<file path="src/rtl/seq_right_shifter.sv">
// Multi-cycle SRL/SRA unit for the MIPS ALU: one shamt bit per cycle, LSB first,
// with a start/busy/done handshake so the EX stage can stall while a shift runs.
module seq_right_shifter #(
  parameter int WIDTH = 32,
  parameter int SHW   = 5
) (
  input  logic             clk,
  input  logic             rst,
  input  logic             start,
  input  logic [WIDTH-1:0] in,
  input  logic [SHW-1:0]   shamt,
  input  logic [2:0]       ctl,
  output logic [WIDTH-1:0] out,
  output logic             busy,
  output logic             done
);

  localparam int SW = (SHW > 1) ? $clog2(SHW) : 1;
  localparam logic [2:0] CTL_SRL = 3'b100;
  localparam logic [2:0] CTL_SRA = 3'b101;
  localparam logic [SW-1:0] LAST_STAGE = SW'(SHW - 1);

  typedef enum logic [0:0] {
    IDLE  = 1'b0,
    SHIFT = 1'b1
  } state_t;

  state_t           state_r, state_s;
  logic [SW-1:0]    stage_r, stage_s;
  logic [WIDTH-1:0] data_r,  data_s;
  logic [SHW-1:0]   sh_r,    sh_s;
  logic [2:0]       mode_r,  mode_s;
  logic [WIDTH-1:0] out_r,   out_s;
  logic             busy_r,  busy_s;
  logic             done_r,  done_s;
  logic [WIDTH-1:0] stepped_s;
  logic             arith_s;
  logic             supported_s;

  // Right shift by 2^idx; vacated MSBs take the current sign bit when arith is set.
  function automatic logic [WIDTH-1:0] shift_stage(
    input logic [WIDTH-1:0] d,
    input logic [SW-1:0]    idx,
    input logic             arith
  );
    logic [WIDTH-1:0] amt;
    logic [WIDTH-1:0] fill;
    amt  = WIDTH'(1) << idx;
    fill = arith ? {WIDTH{d[WIDTH-1]}} : {WIDTH{1'b0}};
    return (d >> amt) | (fill & ~({WIDTH{1'b1}} >> amt));
  endfunction

  // Decode the captured mode and compute this stage's data.
  always_comb begin
    arith_s     = (mode_r == CTL_SRA);
    supported_s = (mode_r == CTL_SRL) || (mode_r == CTL_SRA);
    if (sh_r[stage_r]) begin
      stepped_s = shift_stage(data_r, stage_r, arith_s);
    end else begin
      stepped_s = data_r;
    end
  end

  // Next-state and output logic for the IDLE/SHIFT controller.
  always_comb begin
    state_s = state_r;
    stage_s = stage_r;
    data_s  = data_r;
    sh_s    = sh_r;
    mode_s  = mode_r;
    out_s   = out_r;
    busy_s  = busy_r;
    done_s  = 1'b0;
    case (state_r)
      IDLE: begin
        if (start) begin
          state_s = SHIFT;
          stage_s = {SW{1'b0}};
          data_s  = in;
          sh_s    = shamt;
          mode_s  = ctl;
          busy_s  = 1'b1;
        end else begin
          busy_s  = 1'b0;
        end
      end
      SHIFT: begin
        data_s = stepped_s;
        if (stage_r == LAST_STAGE) begin
          state_s = IDLE;
          stage_s = {SW{1'b0}};
          busy_s  = 1'b0;
          done_s  = 1'b1;
          // Unsupported operations still complete on time but yield zero.
          out_s   = supported_s ? stepped_s : {WIDTH{1'b0}};
        end else begin
          stage_s = stage_r + SW'(1);
          busy_s  = 1'b1;
        end
      end
      default: begin
        state_s = IDLE;
        stage_s = {SW{1'b0}};
        busy_s  = 1'b0;
      end
    endcase
  end

  // State registers; reset aborts any in-flight operation and clears the result.
  always_ff @(posedge clk) begin
    if (!rst) begin
      state_r <= IDLE;
      stage_r <= {SW{1'b0}};
      data_r  <= {WIDTH{1'b0}};
      sh_r    <= {SHW{1'b0}};
      mode_r  <= 3'b000;
      out_r   <= {WIDTH{1'b0}};
      busy_r  <= 1'b0;
      done_r  <= 1'b0;
    end else begin
      state_r <= state_s;
      stage_r <= stage_s;
      data_r  <= data_s;
      sh_r    <= sh_s;
      mode_r  <= mode_s;
      out_r   <= out_s;
      busy_r  <= busy_s;
      done_r  <= done_s;
    end
  end

  assign out  = out_r;
  assign busy = busy_r;
  assign done = done_r;

endmodule

</file>
<file path="config.mk">
export PLATFORM = asap7
export DESIGN_NAME = seq_right_shifter
export DESIGN_NICKNAME = d
export VERILOG_FILES = /design/src/rtl/seq_right_shifter.sv
export SDC_FILE = /design/constraint.sdc
export NUM_CORES = 1
export LEC_CHECK = 0
export BUFFER_PORTS_ARGS = -buffer_cell BUFx4_ASAP7_75t_R
export CAP_MARGIN = 20
export CORE_MARGIN = 1.5
export CORE_UTILIZATION = 40
export CORNER = WC
export CTS_BUF_LIST = BUFx16f_ASAP7_75t_R
export CTS_CLUSTER_DIAMETER = 5
export DETAILED_ROUTE_END_ITERATION = 10
export GPL_ROUTABILITY_DRIVEN = 0
export MAX_ROUTING_LAYER = M5
export PLACE_DENSITY = 0.62
export SYNTH_ARGS = -nofsm -noshare
export SYNTH_HDL_FRONTEND = slang
export SYNTH_SLANG_ARGS = --single-unit
</file>
<file path="constraint.sdc">
# times in ps, capacitances in fF
create_clock -name clk -period 430 [get_ports clk]
set_input_delay 86 -clock clk [delete_from_list [all_inputs] [get_ports clk]]
set_output_delay 86 -clock clk [all_outputs]
set_load 0.5 [all_outputs]
</file>
Yosys cells after proc, flatten, opt, wreduce, memory -nomap -nowiden
Cells that the tools add are included. Widths: inputs -> output; s select.

$add $sub $neg: 1. Order comparisons: 1. Equality and inequality tests: 4. Shifts and indexed selects: 3. Mux-type cells: 14. Bitwise operators: 4. Reductions and logical operators: 4.

Operators by type and width (count): $mux 32 (4); $pmux 32 s2 (1); $and 32x32->32 (1); $not 32->32 (1); $or 32x32->32 (1); $shl 1x3->32 const A (1); $shr 32x32->32 (1); $shr 32x32->32 const A (1); $eq 3x3->1 const B (3); $mux 3 (2); $pmux 3 s2 (1); $reduce_and 2->1 (3); $lt 3x4->1 const B (1); $mux 1 (4); $add 3x1->3 const B (1); $bmux 1 s3 (1); $ne 2x2->1 const B (1); $pmux 1 s2 (1); $logic_or 1x1->1 (1); $not 1->1 (1).

Register bits after elaboration: 77. Bits of input ports: 43. Logic and storage cells: 38.

Logic depth before layout (Yosys ltp)
Gate-level depths: netlist (run 1).

Depth in word-level cells: 7. Mapped depth: 9.

Least setup slack after synthesis (run 1)
Ideal clock, no wire load.

Path type: register to register. Start point: reg stage_r[1]. End point: reg data_r[11]. Library setup time: 27.6 ps. Arrival time: 438.1 ps. Setup slack: -35.6 ps. Cell stages (with the launch flop): 9. Buffers on the path: 2. Period minus slack after synthesis: 465.6 ps. Cell sequence: DFFHQNx1 INVx2 AND4x1 AOI211x1 BUFx6f OR4x1 NAND2x1 OA211x2 BUFx2.

Word-level cells in the longest chain between the ends: 7.

RTL lines: start: declaration (RTL line 29) `logic [SW-1:0] stage_r, stage_s;`; start signal: assignment (RTL line 113) `stage_r <= {SW{1'b0}};`; start signal: assignment (RTL line 122) `stage_r <= stage_s;`; $shl 1x3->32 (RTL line 48) `amt = WIDTH'(1) << idx;`; $shr 32x32->32 (RTL line 50) `return (d >> amt) | (fill & ~({WIDTH{1'b1}} >> amt));`; $not 32->32 (RTL line 50); $and 32x32->32 (RTL line 50); $or 32x32->32 (RTL line 50); $mux 32 (*) (RTL line 57) `if (sh_r[stage_r]) begin`; $pmux 32 s2 (*) (RTL line 74) `case (state_r)`; end signal: assignment (RTL line 114) `data_r <= {WIDTH{1'b0}};`; end signal: assignment (RTL line 123) `data_r <= data_s;`; end: declaration (RTL line 30) `logic [WIDTH-1:0] data_r, data_s;`.

Mark *: on every way between the ends. The rest lies on a longest branch, timed or not. The select of a mux whose other input is x is not followed. A chain may end at the register's enable or synchronous reset.

Worst setup path after layout (run 1)
Start point: reg stage_r[2]. End point: reg data_r[9].

Same word-level chain as after synthesis.

==> key figures, run 1 <==
Timing
  • Clock Skews: 5.55 ps
  • Rel. slew slack: 0.411
  • Least-Margin Pin Slew: 188 ps
  • Tcrit/Tclk final: 1.10
  • Unrepaired setup endpoints after global routing: true
  • Worst hold margin: roughly 77 ps
  • Final hold vios: 0
  • Tmin final: 471 ps
  • Final setup viols: 63
  • Fmax: 2120 MHz
  • Setup ws final: -40.9 ps
  • Slew Limit Fails: 0

Global routing
  • First-pass GRT wire length: around 3500 um
  • Gr usage total: 0.120
  • Grt total ovfl: 0
  • Via count of the first global-routing pass: 6205
  • Largest net degree at the start of global routing: 55

Yosys
  • Mapped Cells: 711
  • Most used standard cell by instance count after synthesis: NAND2x1
  • Post-synthesis simple-gate area fraction: 0.213
  • Sequential area share after synthesis: 0.277
  • Adder-cell share of the synthesized area: 0
  • Synth Warn #: 1
  • XOR/XNOR Fraction of Synth Area: 0.00198
  • Number of synthesized register bits: 77
  • Synth Flop Type: DFFHQNx1
  • Ranking of synthesized cells by area: DFFHQNx1 (28%), OA211x2 (11%), NAND2x1 (9.1%)
  • Post-synth top area share: 0.277
  • Cell taking the most area after synthesis: DFFHQNx1
  • Mapped cell area: approximately 81 um^2
  • Top post-synthesis cells by count: NAND2x1 (84), INVx1 (83), BUFx2 (79), OA211x2 (79), DFFHQNx1 (77)
  • Post-synthesis compound-gate area fraction: 0.361
  • Post-synth cell types: 36
  • Largest family of logic cells by synthesized area: compound AO/OA/AOI/OAI gates
  • Syn_area_per_cell: 0.114 um^2
  • Mapped Nets: 754
  • Ys async rst share: 0

Detailed routing
  • First-pass iteration count of the detailed router: 4
  • DRC viols: 0
  • Wl on M2: between 900 and 1000 um
  • Final ANT Viol Nets: 0
  • Post-DR vias/cell: 7.69
  • WL M4: 229 um
  • M3 WL post-DR: 1090 um
  • 1st-iter DRT viols: approximately 210
  • Final wirelength: 2320 um
  • Wirelength per Cell: between 2 and 3 um
  • Vias: between 6000 and 7000

Job
  • Max cap viols: 0

Die
  • # rows: 52
  • # IOs: 77
  • Die ar.: 297 um^2
  • Die Ht: 17.2 um
  • DIE WIDTH: 17.2 um
  • Initial Utilization: 0.406
  • Core box area: 199 um^2

Worst setup path
  • Crit path required time: 488 ps
  • Reg2Reg Setup Slack: -41 ps
  • Arrival @ worst endpoint: about 530 ps
  • Crit path capture type: register
  • Crit path kind: reg2reg
  • Crit-path max FO: 8
  • CP Launch Type: register

Finish
  • Total Nets Final: 832
  • Fill cell count: 1057
  • Area grow syn2layout: 20.5%
  • N_diodes: 0
  • Layout Utilization: 0.490
  • Share of post-route cells with drive strength above 1: 0.462

Status
  • Failing checks: negative setup slack
  • Outcome: complete, but fails checks

Clock tree
  • CTS root buf: BUFx16f
  • H-tree depth reported by CTS: 3
  • TritonCTS clock tree: built
  • Skew-Pair Late Insertion Delay: 69 ps
  • CTS Sinks: 77
  • Worst-path clk slew: approximately 17 ps
  • Clock Tree Buf Depth: 2
  • CTS Buf Count: 9

Power
  • Sw Pwr: around 0.00015 W
  • Clk pwr share: 0.376
  • Cell-internal power: 0.000386 W
  • Logic pwr share: 0.270
  • Power Density: about 5500 nW/um^2
  • Switching Fraction: 0.283
  • Leakage: 1380 nW
  • Maximum vdd drop: around 0.0021 V
  • Sequential power share: 0.354

Placed design
  • Port bufs: 76
  • Final HPWL from detailed placement: 1700 um

Min path
  • HP Class: reg2reg
sequential cells by signal (all words and copies together), names as in the netlist:
name     count
busy         1
data_r      32
done         1
mode_r       3
out         32
sh_r         5
stage_r      3
stage by stage:
stage	total power [W]	instances	TNS (ps)	setup slack [ps]	area, um^2
finish	0.000540	898	-1541	-40.9	97.6
global route	0.000552	898	-1922	-45.2	97.6
detailed placement	0.000329	872	-1245	-35.4	91.5
CTS	0.000539	898	-1312	-33.8	97.5
global placement	0.000328	872	-1036	-33.8	91.5
floorplan	0.000305	711	-463	-31.3	81.8
power groups by stage:
stage	Clock [W]	Combinational (W)	Sequential, W
3_3_place_gp	0	0.000134	0.000194
4_1_cts	0.000205	0.000144	0.000191
6_report	0.000203	0.000146	0.000191
3_5_place_dp	0	0.000134	0.000195
5_1_grt	0.000210	0.000151	0.000191
2_1_floorplan	0	0.000114	0.000192
placed cells by master, fill, tap and decap left out, types with 3 or more instances in the layout:
master / n
AO21x1: 53
OA22x2: 3
AO211x2: 3
BUFx16f: 10
AND2x2: 28
BUFx2: 50
OR4x1: 3
AND4x1: 10
OA21x2: 38
NAND2x1: 79
BUFx12f: 3
AOI211x1: 14
AND2x4: 3
OR3x1: 24
INVx1: 83
BUFx5: 3
BUFx3: 14
BUFx4: 76
NAND2x2: 7
AO221x1: 8
DFFHQNx1: 73
OA211x2: 79
AND3x1: 12
OAI21x1: 3
OAI22x1: 13
INVx3: 3
AO32x1: 27
NOR2x1: 15
BUFx6f: 23
DFFHQNx2: 3
INVx2: 5
OR2x2: 7
AOI21x1: 5
cell families after synthesis:
family,Yosys count
buffers and inverters,189
AO/OA/AOI/OAI,252
AND/OR/NAND/NOR,192
flip-flops,77
XOR/XNOR,1
per-layer routing:
| layer | track usage | vias to the layer above | share of wire |
|---|---|---|---|
| M5 | 0.0267 | 0 | 0.034 |
| M1 | - | 2614 | - |
| M4 | 0.0283 | 64 | 0.099 |
| M7 | - | - | 0 |
| M2 | 0.216 | 3702 | 0.40 |
| M6 | - | 0 | 0 |
| M3 | 0.178 | 522 | 0.47 |
critical path, cell delays in order (launching register included):
cell	delay [ps]
DFFHQNx2	111
AND2x2	45
AOI211x1	51
AOI211x1	50
BUFx6f	49
BUFx12f	32
AO21x1	32
AO21x1	33
OA211x2	52
final timing paths:
check | start | endpoint | depth (start not counted)
worst min register to register | out[6] | out[6] | 1
worst min-delay path | out[6] | out[6] | 1
worst max-delay path | stage_r[2] | data_r[9] | 8
worst max register to register | stage_r[2] | data_r[9] | 8
area by class of cell:
type	instances	area [um^2]	share of cell area
Clock buffer	10	3.21	0.0329
Clock inverter	6	0.423	0.00433
Inverter	86	3.83	0.0393
Multi-Input combinational cell	446	47.5	0.486
Sequential cell	77	22.5	0.231
Tap cell	104	3.03	0.0311
Timing Repair Buffer	169	17.1	0.175
repair_timing:
item	in CTS	in global routing
cloned	2	0
hold buffers	0	0
setup buffers	8	0
pin swaps	9	5
gates resized for setup	33	3
setup endpoints to repair	59	64
Note: power is estimated with default switching activity, not from simulation.
==> inputs of run 2 (changes only) <==
Settings changed: PLACE_DENSITY 0.62 to 0.6, RECOVER_POWER set to 100.
Clock period 430 ps to 450 ps, I/O delays scaled along.
==> key figures, run 2 (same netlist as run 1, synthesis figures left out) <==
Detailed routing
  • Max Used Layer: M5
  • M3 WL post-DR: about 1100 um
  • Final wirelength: 2190 um
  • Wl on M2: 860 um
  • Post-DR vias/cell: 7.65
  • 1st-iter DRT viols: 138
  • DRC viols: 0
  • Wirelength per Cell: 2.48 um
  • First-pass iteration count of the detailed router: 4
  • Vias: 6770
  • Final ANT Viol Nets: 0
  • WL M4: between 200 and 250 um

Worst setup path
  • Arrival @ worst endpoint: 515 ps
  • Crit path kind: reg2reg
  • Reg2Reg Setup Slack: -8 ps
  • Crit path capture type: register
  • Reg2reg path depth: 7
  • FF-to-FF Start: stage_r[0]
  • Crit path required time: 507 ps
  • Crit-path max FO: 23
  • CP Launch Type: register
  • FF-to-FF End: data_r[12]

Die
  • Die Ht: 17.2 um
  • # rows: 52
  • # IOs: 77
  • Initial Utilization: 0.406
  • Core box area: 199 um^2
  • DIE WIDTH: 17.2 um
  • Die ar.: roughly 300 um^2

Timing
  • Fmax: roughly 2200 MHz
  • Unrepaired setup endpoints after global routing: true
  • Slew Limit Fails: 0
  • Final setup viols: 15
  • Tcrit/Tclk final: 1.02
  • Clock Skews: 5.27 ps
  • Setup ws final: -8.29 ps
  • Rel. slew slack: 0.405
  • Setup_tns: -50.2 ps
  • Final hold vios: 0
  • Tmin final: 458 ps
  • Least-Margin Pin Slew: 191 ps

Clock tree
  • Clock Tree Buf Depth: 2
  • TritonCTS clock tree: built
  • CTS root buf: BUFx16f
  • Skew-Pair Late Insertion Delay: ~67 ps
  • CTS Buf Count: 9
  • H-tree depth reported by CTS: 3
  • CTS Sinks: 77
  • Worst-path clk slew: 15 ps

Power
  • Clk pwr share: 0.357
  • Leakage: 1340 nW
  • Cell-internal power: 0.000352 W
  • Sw Pwr: 0.000137 W
  • Logic pwr share: 0.271
  • Power Density: 5130 nW/um^2
  • Power Total: a little under 0.0005 W
  • Sequential power share: 0.373
  • Maximum vdd drop: 0.00257 V
  • Switching Fraction: 0.280

Global routing
  • Grt total ovfl: 0
  • Via count of the first global-routing pass: 6168
  • Gr usage total: 0.114
  • Largest net degree at the start of global routing: 33
  • First-pass GRT wire length: 3340 um

Finish
  • N_diodes: 0
  • Fill cell count: 1045
  • Most common cell after layout, fill and taps aside: INVx1
  • Share of post-route cells with drive strength above 1: 0.442
  • Area grow syn2layout: 18.1%
  • Total Nets Final: just over 800
  • Commonest non-fill, non-tap cells in the layout: INVx1 (86), NAND2x1 (84), OA211x2 (79)
  • Final instance area: between 90 and 100 um^2

Min path
  • WHS Endpoint: out[18]
  • Worst hold start: out[18]
  • Min-Delay Path Depth: 1
  • HP Class: reg2reg

Job
  • Max cap viols: 0

Placed design
  • Port bufs: 76
  • Post-Place Cell Area: 91.1 um^2
  • Final HPWL from detailed placement: roughly 1700 um

Status
  • Failing checks: negative setup slack
  • Outcome: complete, but fails checks
run 2: changes by cell type in the layout (fill, tap and decap cells not counted), moves of 2 or more:
| cell | before | now |
|---|---|---|
| INVx3 | 3 | 1 |
| NAND2x1 | 79 | 84 |
| NAND2x2 | 7 | 2 |
| BUFx2 | 50 | 41 |
| AND2x2 | 28 | 30 |
| BUFx6f | 23 | 18 |
| INVx1 | 83 | 86 |
| AND2x4 | 3 | 1 |
run 2: worst max path at each step:
stage / startpoint / endpoint
2_1_floorplan: stage_r[1] / data_r[11]
3_3_place_gp: stage_r[0] / data_r[12]
3_5_place_dp: stage_r[1] / data_r[12]
4_1_cts: stage_r[0] / data_r[12]
5_1_grt: stage_r[0] / data_r[29]
6_report: stage_r[0] / data_r[12]
run 2: power groups by stage:
stage,combinational [W],sequential [W],clock [W]
5_1_grt,0.000138,0.000183,0.000183
2_1_floorplan,0.000107,0.000183,0
6_report,0.000133,0.000183,0.000175
4_1_cts,0.000129,0.000183,0.000177
3_3_place_gp,0.000127,0.000186,0
3_5_place_dp,0.000128,0.000186,0
run 2: per-layer routing:
layer  track usage  vias up
M5          0.0202        0
M2           0.204     3619
M1               -     2585
M3           0.174      507
M4          0.0250       59
M6               -        0
M7               -        -
run 2: cell type report:
cell class / instances / area [um^2] / share of cell area
Timing Repair Buffer: 157 / 16.2 / 0.169
Clock buffer: 9 / 2.89 / 0.0302
Tap cell: 104 / 3.03 / 0.0317
Sequential cell: 77 / 22.5 / 0.235
Inverter: 86 / 3.82 / 0.0399
Clock inverter: 7 / 0.365 / 0.00381
Multi-Input combinational cell: 445 / 46.8 / 0.490
run 2: worst max-delay path: stages, from the launching register on:
cell and delay [ps]:
DFFHQNx3 126, BUFx12f 49, NOR2x2 26, AND2x2 57
INVx1 20, OA211x2 49, AO221x1 59, OA211x2 55
run 2: repair_timing:
| action | CTS | global route |
|---|---|---|
| pin swaps | 1 | 7 |
| hold buffers | 0 | 0 |
| setup buffers | 3 | 1 |
| endpoints found under the setup margin | 9 | 44 |
| gates resized for setup | 6 | 13 |
run 2: stage by stage:
step	cells	util	hold slack, ps	worst slack, ps
floorplan	711	-	74.4	-12.8
global placement	865	0.457	77.2	-2.77
detailed placement	865	0.457	77.7	0.977
CTS	884	0.476	77.9	-3.14
global route	885	0.480	79.5	-17.8
finish	885	0.480	77.5	-8.29
==> inputs of run 3 (changes only) <==
Settings changed: CORE_MARGIN 1.5 to 2.
==> key figures, run 3 (same netlist as run 1, synthesis figures left out) <==
Timing
  • Tmin final: ~460 ps
  • Setup ws final: -12.6 ps
  • Least-Margin Pin Slew: 136 ps
  • Final hold vios: 0
  • Unrepaired setup endpoints after global routing: true
  • Tcrit/Tclk final: 1.03
  • Clock Skews: 7.38 ps
  • Fmax: 2160 MHz
  • Slew Limit Fails: 0
  • Final setup viols: 24
  • Rel. slew slack: 0.576

Power
  • Clk pwr share: 0.361
  • Cell-internal power: 0.000353 W
  • Power Density: 5170 nW/um^2
  • Sw Pwr: roughly 0.00014 W
  • Logic pwr share: 0.268
  • Maximum vdd drop: 0.00191 V
  • Sequential power share: 0.371
  • Switching Fraction: 0.284
  • Leakage: 1350 nW
  • Power Total: 0.000496 W

Detailed routing
  • Final wirelength: 2280 um
  • First-pass iteration count of the detailed router: 6
  • Post-DR vias/cell: 7.64
  • Final ANT Viol Nets: 0
  • Vias: a little under 7000
  • 1st-iter DRT viols: approximately 250
  • DRC viols: 0
  • Wirelength per Cell: 2.56 um

Die
  • DIE WIDTH: 18.2 um
  • Die Ht: 18.2 um
  • Initial Utilization: 0.408
  • # IOs: 77
  • Core box area: 199 um^2
  • Die ar.: 332 um^2
  • # rows: 52

Global routing
  • First-pass GRT wire length: roughly 3400 um
  • Largest net degree at the start of global routing: 42
  • Via count of the first global-routing pass: 6094
  • Gr usage total: 0.106
  • Grt total ovfl: 0

Finish
  • Area of the multi-input gates: 46.9 um^2
  • Area grow syn2layout: 18.4%
  • Fill cell count: slightly below 1000
  • Final instance area: 95.9 um^2
  • Total Nets Final: 823
  • Share of post-route cells with drive strength above 1: 0.447
  • N_diodes: 0
  • Commonest non-fill, non-tap cells in the layout: INVx1 (85), NAND2x1 (84), OA211x2 (79)
  • Most common cell after layout, fill and taps aside: INVx1
  • Reg area: approximately 23 um^2

Worst setup path
  • Crit-path max FO: 7
  • FF-to-FF Start: stage_r[0]
  • Crit path required time: 489 ps
  • CP startpoint: stage_r[0]
  • CP Launch Type: register
  • Crit path capture type: register
  • Reg2reg path depth: 8
  • Arrival @ worst endpoint: about 500 ps
  • Crit path kind: reg2reg

Clock tree
  • CTS root buf: BUFx16f
  • Skew-Pair Late Insertion Delay: 70 ps
  • CTS Buf Count: 9
  • H-tree depth reported by CTS: 3
  • TritonCTS clock tree: built
  • CTS Sinks: 77
  • Clock Tree Buf Depth: 2
  • Worst-path clk slew: between 15 and 20 ps

Placed design
  • Final HPWL from detailed placement: 1710 um
  • Port bufs: 76
  • Post-Place Cell Area: 90.6 um^2

Min path
  • HP Class: reg2reg
  • Min-Delay Path Depth: 1
  • Worst hold start: out[3]

Job
  • Max cap viols: 0

Status
  • Failing checks: negative setup slack
  • Outcome: complete, but fails checks
==> run 3: cell count changes in the layout (fill, tap and decap cells not counted), moves of 2 or more <==
cell   change
BUFx4      +2
BUFx3      -4
INVx3      +3
INVx2      -2
BUFx2      +7
==> run 3: layer usage <==
layer / vias to the layer above / global-route usage / part of all wire / wire length, um
M3: 522 / 0.156 / 0.47 / 1070
M1: 2593 / - / - / -
M4: 55 / 0.0313 / 0.12 / 269
M7: - / - / 0 / 0
M2: 3618 / 0.187 / 0.38 / 870
M6: 0 / - / 0 / 0
M5: 0 / 0.0241 / 0.031 / 70
==> run 3: cell type report <==
type	instances	share of cell area
clock buffers	9	0.0301
clock inverters	7	0.00441
inverters	86	0.0398
multi-input cells	445	0.488
flip-flops and latches	77	0.235
well taps	104	0.0316
repair buffers	161	0.171
==> run 3: final timing paths <==
check                    to  slack (ps)
setup / recovery  data_r[4]         -13
hold / removal       out[3]          78
setup reg to reg  data_r[4]         -13
hold reg to reg      out[3]          78
==> run 3: what timing repair did <==
item                       in CTS  in global routing
pin swaps                       4                  5
setup buffers                   2                  6
cloned                          0                  2
gates resized for setup         7                 16
hold buffers                    0                  0
setup endpoints to repair      20                 42
==> run 3: power by group through the flow <==
stage	combinational (W)	clock (W)	sequential [W]
2_1_floorplan	0.000107	0	0.000183
3_3_place_gp	0.000124	0	0.000187
3_5_place_dp	0.000124	0	0.000187
4_1_cts	0.000126	0.000181	0.000184
5_1_grt	0.000138	0.000186	0.000184
6_report	0.000133	0.000179	0.000184
==> run 3: worst max-delay path: stages (launching register included) <==
cell and delay, ps:
DFFHQNx3 117, BUFx6f 40, NAND2x2 17, AOI211x1 24, AO211x2 66, BUFx6f 40, OA211x2 57, AO21x1 44
AOI211x1 25
==> run 3: metrics by stage <==
step,utilization,setup slack [ps],instances,hold WS (ps),TNS (ps)
4_1_cts,0.475,-5.91,881,78.1,-32.8
3_3_place_gp,0.456,1.58,863,76.8,0
2_1_floorplan,-,-12.8,711,74.4,-26.3
5_1_grt,0.483,-19.0,889,79.1,-356
3_5_place_dp,0.456,-7.04,863,77.8,-39.0
6_report,0.483,-12.6,889,77.8,-150
